File: src/rtl/approx_mult_pipe.sv
// approx_mult_pipe: two-stage valid/ready truncated unsigned multiplier with a run-time truncation level and an op counter.
// Define APPROX_COMP_EN to add a saturating 2^(Keff-1) rounding compensation in the output stage.
module approx_mult_pipe #(
  parameter int WIDTH = 8,
  parameter int KW    = 4,
  parameter int MAX_K = 8,
  parameter int CNT_W = 16
) (
  input  logic                 clk,
  input  logic                 rst,
  input  logic                 in_valid,
  output logic                 in_ready,
  input  logic [WIDTH-1:0]     x,
  input  logic [WIDTH-1:0]     y,
  input  logic [KW-1:0]        trunc_k,
  output logic                 out_valid,
  input  logic                 out_ready,
  output logic [2*WIDTH-1:0]   z,
  output logic [KW-1:0]        z_k,
  output logic [CNT_W-1:0]     op_count
);
  localparam int PW = 2 * WIDTH;
  localparam int HW = WIDTH / 2;
  logic             s1_valid_q, s1_valid_d;
  logic [PW-1:0]    s1_lo_q, s1_lo_d, s1_hi_q, s1_hi_d;
  logic [KW-1:0]    s1_k_q, s1_k_d;
  logic             out_valid_q, out_valid_d;
  logic [PW-1:0]    z_q, z_d;
  logic [KW-1:0]    z_k_q, z_k_d;
  logic [CNT_W-1:0] op_count_q, op_count_d;
  logic [KW-1:0]    keff;
  logic [PW-1:0]    keep_mask, row, lo_sum, hi_sum, s2_sum;
  logic             s2_can_accept, in_fire, s2_load;
`ifdef APPROX_COMP_EN
  logic [PW-1:0]    comp;
  logic [PW:0]      sum_w;
`endif
  // Each shifted row lines bit j up with column i+j, so one mask drops every column below Keff.
  always_comb begin
    keff = (trunc_k > KW'(MAX_K)) ? KW'(MAX_K) : trunc_k;
    keep_mask = {PW{1'b1}} << keff;
    row = '0;
    lo_sum = '0;
    hi_sum = '0;
    for (int i = 0; i < WIDTH; i++) begin
      row = (({PW{x[i]}} & PW'(y)) << i) & keep_mask;
      if (i < HW) lo_sum = lo_sum + row;
      else hi_sum = hi_sum + row;
    end
  end
  always_comb begin
`ifdef APPROX_COMP_EN
    comp = (s1_k_q == '0) ? '0 : (PW'(1) << (s1_k_q - 1'b1));
    sum_w = {1'b0, s1_lo_q} + {1'b0, s1_hi_q} + {1'b0, comp};
    s2_sum = sum_w[PW] ? {PW{1'b1}} : sum_w[PW-1:0];
`else
    s2_sum = s1_lo_q + s1_hi_q;
`endif
  end
  always_comb begin
    s2_can_accept = !out_valid_q || out_ready;
    in_ready = !s1_valid_q || s2_can_accept;
    in_fire = in_valid && in_ready;
    s2_load = s1_valid_q && s2_can_accept;
    s1_valid_d = in_fire || (s1_valid_q && !s2_can_accept);
    s1_lo_d = in_fire ? lo_sum : s1_lo_q;
    s1_hi_d = in_fire ? hi_sum : s1_hi_q;
    s1_k_d = in_fire ? keff : s1_k_q;
    out_valid_d = s2_can_accept ? s1_valid_q : out_valid_q;
    z_d = s2_load ? s2_sum : z_q;
    z_k_d = s2_load ? s1_k_q : z_k_q;
    op_count_d = op_count_q + CNT_W'(out_valid_q && out_ready);
  end
  always_ff @(posedge clk or posedge rst) begin
    if (rst) begin
      s1_valid_q <= 1'b0;
      s1_lo_q <= '0;
      s1_hi_q <= '0;
      s1_k_q <= '0;
      out_valid_q <= 1'b0;
      z_q <= '0;
      z_k_q <= '0;
      op_count_q <= '0;
    end else begin
      s1_valid_q <= s1_valid_d;
      s1_lo_q <= s1_lo_d;
      s1_hi_q <= s1_hi_d;
      s1_k_q <= s1_k_d;
      out_valid_q <= out_valid_d;
      z_q <= z_d;
      z_k_q <= z_k_d;
      op_count_q <= op_count_d;
    end
  end
  assign out_valid = out_valid_q;
  assign z = z_q;
  assign z_k = z_k_q;
  assign op_count = op_count_q;
endmodule

File: config.mk
export PLATFORM = asap7
export DESIGN_NAME = approx_mult_pipe
export DESIGN_NICKNAME = d
export VERILOG_FILES = /design/src/rtl/approx_mult_pipe.sv
export SDC_FILE = /design/constraint.sdc
export NUM_CORES = 1
export LEC_CHECK = 0
export BUFFER_PORTS_ARGS = -buffer_cell BUFx2_ASAP7_75t_R
export CORE_ASPECT_RATIO = 1.75
export CORE_UTILIZATION = 54
export CORNER = TC
export DETAILED_ROUTE_END_ITERATION = 8
export PLACE_DENSITY = 0.86
export SKIP_LAST_GASP = 1
export SLEW_MARGIN = 20
export SYNTH_ARGS = -nofsm -noshare
export SYNTH_HDL_FRONTEND = slang
export SYNTH_SLANG_ARGS = --single-unit
File: constraint.sdc
# times in ps, capacitances in fF
create_clock -name clk -period 557 [get_ports clk]
set_input_delay 27.85 -clock clk [delete_from_list [all_inputs] [get_ports clk]]
set_output_delay 27.85 -clock clk [all_outputs]
set_load 5 [all_outputs]
File: asap7_excerpts/config.mk
# Some lines of asap7/config.mk
# The design's config.mk overrides what is set with ?=.
export DONT_USE_CELLS          = *x1p*_ASAP7* *xp*_ASAP7*
export DONT_USE_CELLS          += SDF* ICG*
export IO_PLACER_H             ?= M4
export IO_PLACER_V             ?= M5
export PLACE_DENSITY ?= 0.60
export MIN_ROUTING_LAYER       ?= M2
export MIN_CLK_ROUTING_LAYER   ?= M4
export MAX_ROUTING_LAYER       ?= M7
File: asap7_excerpts/tech.lef
# Some lines of asap7/lef/asap7_tech_1x_201209.lef
LAYER M2
  TYPE ROUTING ;
  DIRECTION HORIZONTAL ;
  WIDTH 0.018 ;
  PITCH 0.045 0.036 ;
END M2
LAYER M3
  TYPE ROUTING ;
  DIRECTION VERTICAL ;
  PITCH 0.036 ;
  WIDTH 0.018 ;
END M3
LAYER M4
  TYPE ROUTING ;
  DIRECTION HORIZONTAL ;
  PITCH 0.048 ;
  WIDTH 0.024 ;
END M4
LAYER M5
  TYPE ROUTING ;
  DIRECTION VERTICAL ;
  PITCH 0.048 ;
  WIDTH 0.024 ;
END M5
LAYER M6
  TYPE ROUTING ;
  DIRECTION HORIZONTAL ;
  PITCH 0.064 ;
  WIDTH 0.032 ;
END M6
LAYER M7
  TYPE ROUTING ;
  DIRECTION VERTICAL ;
  PITCH 0.064 ;
  WIDTH 0.032 ;
  TYPE ROUTING ;
  DIRECTION VERTICAL ;
END M7
# Some lines of asap7/lef/asap7sc7p5t_28_R_1x_220121a.lef
SITE asap7sc7p5t
  CLASS CORE ;
  SIZE 0.054 BY 0.270 ;
END asap7sc7p5t
File: asap7_excerpts/setRC.tcl
# Some lines of asap7/setRC.tcl
# kohm/um and fF/um, for estimates until the routed wires are extracted.
set_layer_rc -layer M2 -resistance 4.62311E-02 -capacitance 1.84542E-01
set_layer_rc -layer M3 -resistance 3.63251E-02 -capacitance 1.53955E-01
set_layer_rc -layer M4 -resistance 2.03083E-02 -capacitance 1.89434E-01
set_layer_rc -layer M5 -resistance 1.93005E-02 -capacitance 1.71593E-01
set_layer_rc -layer M6 -resistance 1.18619E-02 -capacitance 1.76146E-01
set_layer_rc -layer M7 -resistance 1.25311E-02 -capacitance 1.47030E-01
set_wire_rc -signal -resistance 3.23151E-02 -capacitance 1.73323E-01
set_wire_rc -clock -resistance 5.13971E-02 -capacitance 1.44549E-01
File: asap7_excerpts/cells.lib
/* Excerpt of the cell library that the flow read, with its values unchanged. Cells: for some kinds
   of gate, the type with the most total area after synthesis (run 1). It also covers part of the
   worst setup path after synthesis (run 1). Some of that path's arcs have their delay table, in
   full. All files have the units and conditions of the first. Everything else is left out. */
/* asap7/lib/NLDM/asap7sc7p5t_INVBUF_RVT_TT_nldm_220122.lib.gz */
library (asap7sc7p5t_INVBUF_RVT_TT_nldm_211120) {
  delay_model : table_lookup;
  capacitive_load_unit (1,ff);
  leakage_power_unit : "1pW";
  time_unit : "1ps";
  voltage_unit : "1V";
  nom_temperature : 25;
  nom_voltage : 0.7;
  operating_conditions (PVT_0P7V_25C) {
    process : 1;
    temperature : 25;
    voltage : 0.7;
  }
  lu_table_template (delay_template_7x7_x1) {
    variable_1 : input_net_transition;
    variable_2 : total_output_net_capacitance;
  }
  cell (INVx1_ASAP7_75t_R) {
    area : 0.04374;
    leakage_power () {
      value : 51.1588;
    }
    pin (Y) {
      direction : output;
      function : "!A";
      max_capacitance : 46.08;
      timing () {
        related_pin : "A";
        timing_sense : negative_unate;
        timing_type : combinational;
        cell_rise (delay_template_7x7_x1) {
          index_1 ("5, 10, 20, 40, 80, 160, 320");
          index_2 ("0.72, 1.44, 2.88, 5.76, 11.52, 23.04, 46.08");
          values ( \
            "6.90715, 9.84125, 15.5755, 26.9756, 49.6911, 95.0852, 185.841", \
            "8.69936, 11.6159, 17.3129, 28.738, 51.4415, 96.774, 187.526", \
            "11.5932, 15.2686, 21.1646, 32.4575, 55.0418, 100.506, 191.151", \
            "15.6899, 20.6986, 28.2361, 39.9619, 62.513, 107.798, 198.791", \
            "21.0838, 28.1233, 38.7407, 54.3196, 77.9532, 123.03, 213.516", \
            "28.5652, 38.3047, 53.061, 74.7708, 106.1, 154.007, 243.749", \
            "38.8422, 52.0426, 72.259, 102.852, 146.785, 210.057, 305.864" \
          );
        }
      }
    }
    pin (A) {
      direction : input;
      capacitance : 0.619928;
    }
  }
}
/* asap7/lib/NLDM/asap7sc7p5t_OA_RVT_TT_nldm_211120.lib.gz */
library (asap7sc7p5t_OA_RVT_TT_nldm_211120) {
  lu_table_template (delay_template_7x7_x1) {
    variable_1 : input_net_transition;
    variable_2 : total_output_net_capacitance;
  }
  cell (OA21x2_ASAP7_75t_R) {
    area : 0.10206;
    pin (Y) {
      direction : output;
      function : "(A1 * B) + (A2 * B)";
      max_capacitance : 92.16;
      timing () {
        related_pin : "A2";
        timing_sense : positive_unate;
        timing_type : combinational;
        cell_rise (delay_template_7x7_x1) {
          index_1 ("5, 10, 20, 40, 80, 160, 320");
          index_2 ("1.44, 2.88, 5.76, 11.52, 23.04, 46.08, 92.16");
          values ( \
            "20.4887, 24.1613, 30.5242, 42.2934, 65.2524, 110.895, 202.052", \
            "21.9589, 25.6327, 31.9927, 43.7654, 66.7226, 112.372, 203.535", \
            "25.0815, 28.7889, 35.1427, 46.9353, 69.8954, 115.543, 206.698", \
            "30.4579, 34.2161, 40.6171, 52.3912, 75.3931, 120.895, 212.078", \
            "37.5219, 41.3087, 47.7612, 59.6693, 82.7728, 128.479, 219.645", \
            "46.9983, 50.9958, 57.5729, 69.4294, 92.5003, 138.457, 229.699", \
            "59.203, 63.6629, 70.8794, 82.654, 105.725, 151.373, 243.092" \
          );
        }
      }
    }
    pin (A1) {
      direction : input;
      capacitance : 0.554684;
    }
    pin (A2) {
      direction : input;
      capacitance : 0.584891;
    }
    pin (B) {
      direction : input;
      capacitance : 0.572654;
    }
  }
}
/* asap7/lib/NLDM/asap7sc7p5t_SEQ_RVT_TT_nldm_220123.lib */
library (asap7sc7p5t_SEQ_RVT_TT_nldm_220123) {
  cell (DFFASRHQNx1_ASAP7_75t_R) {
    area : 0.37908;
    leakage_power () {
      value : 288.555;
    }
    pin (QN) {
      direction : output;
      function : "IQN";
      max_capacitance : 46.08;
    }
    pin (CLK) {
      direction : input;
      capacitance : 0.462899;
    }
    pin (D) {
      direction : input;
      capacitance : 0.561679;
    }
    pin (RESETN) {
      direction : input;
      capacitance : 0.73979;
    }
    pin (SETN) {
      direction : input;
      capacitance : 1.07945;
    }
    ff (IQN,IQNN) {
      clear : "!SETN";
      clocked_on : "CLK";
      next_state : "!D";
      preset : "!RESETN";
    }
  }
}
/* asap7/lib/NLDM/asap7sc7p5t_SIMPLE_RVT_TT_nldm_211120.lib.gz */
library (asap7sc7p5t_SIMPLE_RVT_TT_nldm_211120) {
  lu_table_template (delay_template_7x7_x1) {
    variable_1 : input_net_transition;
    variable_2 : total_output_net_capacitance;
  }
  cell (FAx1_ASAP7_75t_R) {
    area : 0.20412;
    leakage_power () {
      value : 212.189;
    }
    pin (CON) {
      direction : output;
      function : "(!A * !B) + (!A * !CI) + (!B * !CI)";
      max_capacitance : 46.08;
    }
    pin (SN) {
      direction : output;
      function : "(A * B * !CI) + (A * !B * CI) + (!A * B * CI) + (!A * !B * !CI)";
      max_capacitance : 46.08;
      timing () {
        related_pin : "B";
        timing_sense : non_unate;
        timing_type : combinational;
        cell_fall (delay_template_7x7_x1) {
          index_1 ("5, 10, 20, 40, 80, 160, 320");
          index_2 ("0.72, 1.44, 2.88, 5.76, 11.52, 23.04, 46.08");
          values ( \
            "36.9205, 50.6579, 77.52, 131.066, 237.31, 449.432, 874.429", \
            "38.1933, 51.9429, 78.9884, 132.571, 238.872, 450.841, 876.014", \
            "41.1513, 55.1038, 82.0591, 135.794, 242.384, 454.345, 879.263", \
            "47.3629, 61.1132, 88.0844, 141.621, 248.016, 460.581, 885.519", \
            "58.2256, 73.4846, 101.631, 154.981, 261.204, 473.669, 898.669", \
            "73.1688, 91.3901, 123.849, 180.847, 286.859, 498.827, 925.256", \
            "93.7996, 116.304, 155.698, 223.472, 338.522, 551.384, 973.823" \
          );
        }
      }
    }
    pin (A) {
      direction : input;
      capacitance : 1.82696;
    }
    pin (B) {
      direction : input;
      capacitance : 1.99671;
    }
    pin (CI) {
      direction : input;
      capacitance : 1.49446;
    }
  }
  cell (XNOR2x2_ASAP7_75t_R) {
    area : 0.16038;
    leakage_power () {
      value : 236.537;
    }
    pin (Y) {
      direction : output;
      function : "(A * B) + (!A * !B)";
      max_capacitance : 92.16;
    }
    pin (A) {
      direction : input;
      capacitance : 0.972655;
    }
    pin (B) {
      direction : input;
      capacitance : 0.940348;
    }
  }
}
; After elaboration in Yosys (flattened, before gate mapping)
; Index checks and enable logic that the tools add are counted.
[op_classes]
addsub = 8
magnitude_cmp = 1
multipliers = 0
n_eq_ne = 0
n_reduce_logical = 10
div = 0
n_bitwise = 16
n_shift = 1
n_mux = 1
[ops]
columns = op, n
row1 = $and A16 B16 Y16, 8
row2 = $add A16 B16 Y16, 7
row3 = $add A16 B1 Y16, 1
row4 = $and A16 B8 Y16, 1
row5 = $shl A16 B4 Y16 const A, 1
row6 = $and A15 B8 Y15, 1
row7 = $and A14 B8 Y14, 1
row8 = $and A13 B8 Y13, 1
row9 = $and A12 B8 Y12, 1
row10 = $and A11 B8 Y11, 1
row11 = $and A10 B8 Y10, 1
row12 = $and A9 B8 Y9, 1
row13 = $gt A4 B4 Y1 const B, 1
row14 = $logic_and A1 B1 Y1, 4
row15 = $mux W4, 1
row16 = $logic_not A1 Y1, 3
row17 = $logic_or A1 B1 Y1, 3
[word_totals]
regBits = 74
mem_count = 0
ram_bits = 0
rom_bits = 0
latchBits = 0
word_cells = 45
inputBits = 24
output_inout_bits = 38

; Logic depth before layout (Yosys ltp)
; Gate-level depths: netlist (run 1).
[logic_depth]
ltp_word = 7
mapped_depth = 19

; Worst setup path before layout (run 1)
; No wires, ideal clock.
[synth_path]
kind = input to register
startpoint = input trunc_k[3]
endpoint = register s1_hi_q[14]
slack_ps = -39.2
stages = 19
arrival_ps = 577.4
path_cell_list = BUFx2 INVx1 BUFx2 BUFx2 AND3x1 FAx1 INVx1 FAx1 INVx1 AND3x1 FAx1 INVx1 FAx1 MAJx2 MAJx2 OA33x2 OA21x2 XNOR2x2 OA21x2
[synth_via]
elab_chain_len = 7
[synth_rtl]
columns = element, line
row1 = from (decl), 15  ; input logic [KW-1:0] trunc_k,
row2 = $gt A4 B4 Y1, 40  ; keff = (trunc_k > KW'(MAX_K)) ? KW'(MAX_K) : trunc_k;
row3 = $mux W4 *, 40
row4 = $shl A16 B4 Y16 *, 41  ; keep_mask = {PW{1'b1}} << keff;
row5 = $and A16 B16 Y16, 46  ; row = (({PW{x[i]}} & PW'(y)) << i) & keep_mask;
row6 = $add A16 B16 Y16 (2 in series), 48  ; else hi_sum = hi_sum + row;
row7 = $add A16 B16 Y16 *, 48
row8 = to (signal assigned), 87  ; s1_hi_q <= s1_hi_d;
row9 = to (decl), 25  ; logic [PW-1:0] s1_lo_q, s1_lo_d, s1_hi_q, s1_hi_d;
; Every way passes the cells marked *; elsewhere a longest branch is shown, timed or not.
; A chain may end at the register's enable or synchronous reset.

; Final worst setup path (run 1)
[layout_path]
startpoint = register s1_lo_q[4]
endpoint = register z_q[15], in the netlist z[15]
[layout_via]
elab_chain_len = 1
[layout_rtl]
columns = element, line
row1 = from (decl), 25
row2 = from (signal assigned), 86  ; s1_lo_q <= s1_lo_d;
row3 = $add A16 B16 Y16, 57  ; s2_sum = s1_lo_q + s1_hi_q;
row4 = to (signal assigned), 90  ; z_q <= z_d;
row5 = to (decl), 28  ; logic [PW-1:0] z_q, z_d;
; No other way between the ends.

; Cells and area after synthesis (run 1), for the excerpt's cell types
[synth_cells_by_type]
columns = cell_type, n, total_area_um2
row1 = DFFASRHQNx1, 66, 25.019
row2 = XNOR2x2, 37, 5.934
row3 = FAx1, 29, 5.919
row4 = INVx1, 102, 4.461
row5 = OA21x2, 38, 3.878
row6 = other types (27), 267, 26.186
row7 = all cells, 539, 71.398

; Slew, load and delay along the worst setup path after synthesis (run 1)
; No wires, ideal clock.
[synth_launch]
kind = input to register
input_arrival_ps = 27.8
[synth_arcs]
columns = cell_type, arc, edge_in_out, input_transition_ps, fanout, output_load_fF, arc_delay_ps, out_arrival_ps
row1 = BUFx2, A -> Y, fall -> fall, 0.0, 9, 6.05, 25.6, 53.4
row2 = INVx1, A -> Y, fall -> rise, 24.6, 4, 2.20, 19.8, 73.2
row3 = BUFx2, A -> Y, rise -> rise, 24.9, 10, 6.03, 33.4, 106.6
row4 = BUFx2, A -> Y, rise -> rise, 30.2, 10, 5.91, 34.7, 141.3
row5 = AND3x1, A -> Y, rise -> rise, 29.8, 1, 2.00, 34.7, 176.1
row6 = FAx1, B -> SN, rise -> fall, 23.8, 1, 0.62, 40.4, 216.5
row7 = INVx1, A -> Y, fall -> rise, 25.3, 1, 2.00, 19.1, 235.6
row8 = FAx1, B -> SN, rise -> fall, 23.6, 1, 0.62, 40.3, 275.9
row9 = INVx1, A -> Y, fall -> rise, 30.2, 2, 1.72, 19.4, 295.3
row10 = AND3x1, A -> Y, rise -> rise, 22.8, 2, 2.03, 33.2, 328.4
row11 = FAx1, CI -> CON, rise -> fall, 25.2, 2, 1.75, 26.7, 355.1
row12 = INVx1, A -> Y, fall -> rise, 36.3, 1, 1.49, 20.0, 375.1
row13 = FAx1, CI -> CON, rise -> fall, 22.8, 2, 2.10, 28.0, 403.1
row14 = MAJx2, B -> Y, fall -> fall, 40.5, 1, 0.96, 38.2, 441.3
row15 = MAJx2, C -> Y, fall -> fall, 11.3, 3, 2.08, 30.7, 471.9
row16 = OA33x2, A3 -> Y, fall -> fall, 15.4, 1, 0.57, 39.6, 511.5
row17 = OA21x2, B -> Y, fall -> fall, 13.9, 1, 0.84, 18.9, 530.4
row18 = XNOR2x2, B -> Y, fall -> rise, 9.3, 1, 0.58, 27.6, 558.0
row19 = OA21x2, A2 -> Y, rise -> rise, 9.0, 1, 0.56, 19.4, 577.4
[synth_capture]
arrival_ps = 577.4
required_time_ps = 538.2
slack_ps = -39.2

==> flow_metrics.tcl, run 1 <==
set metrics [dict create \
    wirelength_um 1230 \
    route.detailed.drc 0 \
    io_pins 62 \
    ys_seq_elements 66 \
    synth_simple_gate_area_frac 0.209 \
    first_global_vias 4837 \
    ys_warn_count 1 \
    hold_viol 0 \
    root_buffer "BUFx4" \
    final_cells 786 \
    ctsHoldBuffers 3 \
    slowest_delay_ps 70 \
    worst-path-buf-inv 4 \
    ys_async_sr_fraction 1.00 \
    synth_compound_area_frac 0.118 \
    synth_top_area_share 0.350 \
    start_util 0.547 \
    insertion_delay_ps 62 \
    yosys.area_share.adder 0.118 \
    clock_path_buffers 2 \
    grt_usage 0.0863 \
    grt_start_max_net_pins 67 \
    cts_buffers 9 \
    synth.largest_area_cell "DFFASRHQNx1" \
    fin_area_sq_um 83.7 \
    synthFlopType "DFFASRHQNx1" \
    vias 4740 \
    path_cells "NOR2x1 -> FAx1 -> MAJx2 -> MAJx2 -> INVx1 -> FAx1 -> INVx1 -> FAx1 -> INVx1 -> FAx1 -> INVx1 -> FAx1 -> OR3x1 -> OR2x2 -> XNOR2x2 -> AND2x2 -> AO21x1" \
    die-area_sq_um 184 \
    cp-startpoint "s1_lo_q[4]" \
    htree_levels 3 \
    cts_num_sinks 66 \
    fillers 684 \
    drt_first_pass_iters 3 \
    antenna_cells 0 \
    netlist_instances 539 \
    cp-end-kind "flip-flop" \
    crit_cells 17 \
    slew_headroom 0.239 \
    dr_wl_m3_um 743 \
    startpoint_type "flip-flop" \
    p_leak_nw 56.4 \
    status "complete, no violations" \
    cp_slowest_cell "DFFASRHQNx1" \
    synth_xor_area_frac 0.117 \
    ys_seq_area_frac 0.350 \
    die_h_um 17.2 \
    drt_iter0_drc 64 \
    dpl_cell_area_sq_um 81.7 \
    grt_overflow 0 \
    syn_area_per_cell_sq_um 0.132 \
    cts_setup_buffers 0 \
    wire_per_inst_um 1.56 \
    tightest_slew_ps 243 \
    clk_pin_slew_worst_paths_ps 21 \
    critPathRequiredTime_ps 614 \
    ant_nets 0 \
    gp_congestion 0.519 \
    clock_skew_ps 4.42 \
    setup_viol 0 \
    synth.distinct_cells 32 \
    layout-drive-gt1-share 0.395 \
    crit_family "adder cells" \
    peakVddDrop_uv 2280 \
    place_inst 767 \
    max_cap_violations 0 \
    fin_nets 722 \
    routed_via_density 6.03 \
    core_sq_um 131 \
    cpMostUsedCell "FAx1" \
    row_count 56 \
    m2Wirelength_um 363 \
    netlist_area_sq_um 71.4 \
    cts-resized-gates 0 \
    final_common_cell "INVx1" \
    reg2reg_depth 17 \
    setup.worst_path.end "z[15]" \
    area_growth_pct 17.3 \
    fin_crit_ps 509 \
    reg2reg_to "z[15]" \
    synth_area_leaders "DFFASRHQNx1 35%, XNOR2x2 8.3%, FAx1 8.3%, INVx1 6.2%, AND2x2 5.9%" \
    maxClockFrequency_mhz 1960 \
    tritoncts "built" \
    worstPathArrival_ps 566 \
    wl_m4_um 81 \
    finalCritPeriodShare 0.915 \
    critPathKind "reg -> reg" \
    synth_comb_area_leader "simple AND/OR/NAND/NOR gates" \
    rsz0062_at_grt "no" \
    cp_max_fo 3 \
    die-width_um 10.7 \
    io_buffers 61 \
    mostFrequentLayoutCells "100 x INVx1, 66 x DFFASRHQNx1, 66 x TIEHIx1" \
    reg2reg_slack_ps 48 \
    hp-class "in -> reg" \
    hpwl_um 1030 \
    grt_pass1_wl_um 2100 \
    p_per_area_nw_per_um2 7130 \
    crit-reg2reg-launch "s1_lo_q[4]" \
    slew_violations 0 \
]
[flip-flops by register name, indices dropped and copies added, names as in the netlist]
signal and flops:
s1_k_q 4, s1_lo_q 12, s1_valid_q 1, z 16, s1_hi_q 12, z_k 4, op_count 16, out_valid 1
[logic make-up after synthesis]
logic type | count (synthesis)
AOI/OAI and AO/OA | 80
buffers and inverters | 126
and+or+nand+nor | 166
other | 1
adders and majority gates | 48
DFF | 66
xor gates and xnor gates | 52
[per-layer routing]
| metal | track usage | up-vias | share of wire |
|---|---|---|---|
| M1 | - | 1832 | - |
| M2 | 0.160 | 2656 | 0.30 |
| M3 | 0.207 | 216 | 0.61 |
| M4 | 0.0175 | 36 | 0.066 |
| M5 | 0.0288 | 0 | 0.032 |
| M6 | 0 | 0 | 0 |
| M7 | 0 | - | 0 |
[metrics by stage]
step           power (mW)  setup TNS (ps)  worst slack [ps]   util  hold slack, ps
2_1_floorplan       0.445               0              2.67      -            24.6
3_3_place_gp        0.492               0              6.45  0.625            50.2
3_5_place_dp        0.498           -2.50             -2.50  0.625            51.4
4_1_cts             0.600               0              46.2  0.641            3.95
5_1_grt             0.619               0              27.1  0.641            3.03
6_report            0.597               0              47.6  0.641            6.19
[final cells by class]
| cell class | instances | area, sq um | area share |
|---|---|---|---|
| clock buffer | 13 | 1.60 | 0.0192 |
| inverter | 103 | 4.55 | 0.0543 |
| multi-input combinational | 346 | 40.4 | 0.482 |
| clock inverter | 3 | 0.219 | 0.00261 |
| tie | 66 | 2.89 | 0.0345 |
| sequential | 66 | 25.0 | 0.299 |
| tap | 112 | 3.27 | 0.0390 |
| timing repair buffer | 77 | 5.80 | 0.0693 |
[power by group]
group,internal (mW),leakage (nW),switching [mW]
Combinational,0.133,42.4,0.156
Sequential,0.177,11.7,0.0273
Clock,0.0552,2.29,0.0484
[worst min-delay path by stage]
stage,start,end,slack [ps],cells after the start
2_1_floorplan,out_ready,out_valid,25,1
3_3_place_gp,out_ready,out_valid,50,2
3_5_place_dp,out_ready,out_valid,51,2
4_1_cts,trunc_k[0],s1_k_q[0],4,3
5_1_grt,trunc_k[0],s1_k_q[0],3,3
6_report,trunc_k[0],s1_k_q[0],6,3
[synthesized netlist by cell type (2+ instances only)]
library cell and n:
OR4x2 2, OAI21x1 11, XOR2x2 12, AND4x1 11, MAJx2 19, OA21x2 38
AO32x1 3, OR5x1 2, XNOR2x1 3, OR3x1 16, AND2x2 48, NAND2x1 32
BUFx2 23, AND3x1 31, OR4x1 4, FAx1 29, AO21x1 17, OR2x2 5
AOI21x1 3, XNOR2x2 37, NOR2x1 13, DFFASRHQNx1 66, OA211x2 4, INVx1 102
[worst reg2reg max path, delay by kind of cell (launching register included)]
| family | cells | stage delay [ps] |
|---|---|---|
| fa+ha+maj | 7 | 209 |
| simple gates | 4 | 105 |
| flops | 1 | 70 |
| buf+inv | 4 | 64 |
| xor+xnor | 1 | 34 |
| compound gates | 1 | 23 |
No activity file was read; power rests on OpenSTA's default activity.
==> run 2: changes to the inputs <==
ABC_AREA = 1   (was not set)
RECOVER_POWER = 100   (was not set)
==> run 2 against run 1 <==
Largest power group unchanged; via count rose by 5.6%; count of clock-buffer cells in the layout is 2 lower; sequential power down 9.8%; global-route usage is 0.14 points higher; combinational power is 12% lower; worst hold slack got worse by 1.6 ps; critical path type is now in -> reg; final cell count is 3.4% higher; clock skew fell by 0.43 ps; sequential share of layout area down 0.85 points; synthesized area grew 4.4%.
==> flow_metrics.tcl, run 2 <==
set metrics [dict create \
    status "complete, no violations" \
    clock_skew_ps 3.99 \
    root_buffer "BUFx4" \
    area_growth_pct 15.7 \
    cp_max_fo 5 \
    synthFlopType "DFFASRHQNx1" \
    drt_first_pass_iters 4 \
    path_cells "BUFx2 -> BUFx2 -> NAND2x1 -> NOR2x1 -> INVx1 -> NAND3x1 -> FAx1 -> NAND2x1 -> NOR2x1 -> FAx1 -> INVx1 -> FAx1 -> INVx1 -> NAND2x1 -> OA211x2 -> AO21x1 -> OAI21x1 -> AOI21x1 -> XNOR2x1 -> AO21x1" \
    ant_nets 0 \
    final_cells 813 \
    place_inst 794 \
    die_h_um 17.5 \
    io_pins 62 \
    tightest_slew_ps 292 \
    fin_area_sq_um 86.2 \
    synth.most_common_cell "INVx1" \
    insertion_delay_ps 64 \
    gp_congestion 0.554 \
    p_leak_nw 58.0 \
    cp_slowest_cell "FAx1" \
    slowest_delay_ps 71 \
    max_cap_violations 0 \
    slew_headroom 0.0868 \
    io_buffers 61 \
    synth.distinct_cells 43 \
    antenna_cells 0 \
    finalPower_mw 0.578 \
    wirelength_um 1320 \
    htree_levels 3 \
    wire_per_inst_um 1.62 \
    finalCritPeriodShare 0.891 \
    core_sq_um 135 \
    regArea_sq_um 25.0 \
    first_global_vias 4873 \
    cts-resized-gates 0 \
    syn_area_per_cell_sq_um 0.131 \
    synth.largest_area_cell "DFFASRHQNx1" \
    holdWs_ps 4.63 \
    rsz0062_at_grt "no" \
    multi_input_area_sq_um 42.1 \
    die-area_sq_um 191 \
    dpl_cell_area_sq_um 83.5 \
    critPathKind "in -> reg" \
    setup_tns_ps 0 \
    netlist_area_sq_um 74.5 \
    cts_num_sinks 66 \
    clock_path_buffers 2 \
    routed_via_density 6.16 \
    fin_nets 747 \
    grt_overflow 0 \
    setup_viol 0 \
    ys_top_cells_by_count "116 x INVx1, 66 x DFFASRHQNx1, 50 x NOR2x1, 39 x AO21x1, 35 x NAND2x1" \
    ys_warn_count 1 \
    synth_area_leaders "DFFASRHQNx1 34%, FAx1 7.9%, XOR2x2 7.1%, INVx1 6.8%, NOR2x1 5.9%" \
    ys_seq_elements 66 \
    ys_async_sr_fraction 1.00 \
    layout-drive-gt1-share 0.270 \
    slew_violations 0 \
    hold_viol 0 \
    grt_start_max_net_pins 67 \
    synth_top_area_share 0.336 \
    die-width_um 10.9 \
    tritoncts "built" \
    start_util 0.550 \
    hpwl_um 1120 \
    mostFrequentLayoutCells "115 x INVx1, 67 x BUFx2, 66 x DFFASRHQNx1, 66 x TIEHIx1, 50 x NOR2x1" \
    ys_seq_area_frac 0.336 \
    p_per_area_nw_per_um2 6710 \
    final_common_cell "INVx1" \
    hp-class "in -> reg" \
    grt_pass1_wl_um 2230 \
    cp-end-kind "flip-flop" \
    startpoint_type "primary input" \
    peakVddDrop_uv 2970 \
    cts_buffers 9 \
    critPathRequiredTime_ps 599 \
    drt_iter0_drc 71 \
    fillers 714 \
    vias 5006 \
    clk_pin_slew_worst_paths_ps 14 \
    route.detailed.drc 0 \
    maxClockFrequency_mhz 2010 \
    row_count 57 \
    fin_crit_ps 496 \
    grt_usage 0.0877 \
    netlist_instances 568 \
    worstPathArrival_ps 538 \
]
[run 2: cell count changes after synthesis, sizes merged, moves of 11 or more]
cell / previous run / this run
AO21: 17 / 39
INV: 103 / 120
MAJ: 19 / 3
XOR2: 12 / 35
NOR2: 13 / 51
NAND3: 0 / 11
XNOR2: 40 / 5
OA21: 38 / 12
AND2: 48 / 32
[run 2: cell families (layout without fill, tap and decap cells)]
family	Yosys count	count (layout)	share of synthesized area
AOI/OAI and AO/OA	97	97	0.139
xor gates and xnor gates	40	40	0.0871
buffers and inverters	138	204	0.0990
DFF	66	66	0.336
adders and majority gates	32	32	0.0847
other	1	66	0.000587
and+or+nand+nor	194	194	0.254
[run 2: area by class of cell]
cell class | count | area share
Clock inverter | 5 | 0.00507
Inverter | 120 | 0.0622
Clock buffer | 11 | 0.0245
Sequential cell | 66 | 0.290
Multi-Input combinational cell | 363 | 0.488
Tap cell | 114 | 0.0386
Timing Repair Buffer | 68 | 0.0577
Tie cell | 66 | 0.0335
[run 2: per-stage QoR]
step            util  worst slack (ps)
2_1_floorplan      -              69.7
3_3_place_gp   0.616              32.8
3_5_place_dp   0.616              15.7
4_1_cts        0.637              64.9
5_1_grt        0.636              41.1
6_report       0.636              60.7
[run 2: timing repair]
action,4_1_cts,5_1_grt
hold buffers,3,0
setup buffers,0,0
hold endpoints to repair,2,0
[run 2: worst max-delay path: cells and delay by family]
kind | cells | cell delay (ps)
compound gates | 5 | 105
xor+xnor | 1 | 23
fa+ha+maj | 3 | 123
buf+inv | 5 | 109
simple gates | 6 | 147
[run 2: final timing paths]
path                       depth (start not counted)        from  slack (ps)           to
max reg2reg                                       16  s1_hi_q[4]          64        z[15]
min                                                3   out_ready           5    out_valid
max in group asynchronous                          3         rst         449  s1_lo_q[10]
max                                               20  trunc_k[2]          61  s1_hi_q[14]
min reg2reg                                        1       z[14]          59        z[14]
min in group asynchronous                          3         rst          44  op_count[7]
[run 2: report_power, final]
| part | switching [mW] | total, mW | internal (mW) |
|---|---|---|---|
| registers | 0.0234 | 0.184 | 0.161 |
| logic | 0.151 | 0.254 | 0.103 |
| clock network | 0.0582 | 0.140 | 0.0818 |
[run 2: per-layer routing]
| metal | vias up | track usage | routed length (um) |
|---|---|---|---|
| M1 | 1893 | - | - |
| M2 | 2812 | 0.161 | 399 |
| M6 | 0 | 0 | 0 |
| M5 | 0 | 0.0307 | 52 |
| M4 | 39 | 0.0151 | 84 |
| M3 | 262 | 0.215 | 779 |
| M7 | - | 0 | 0 |
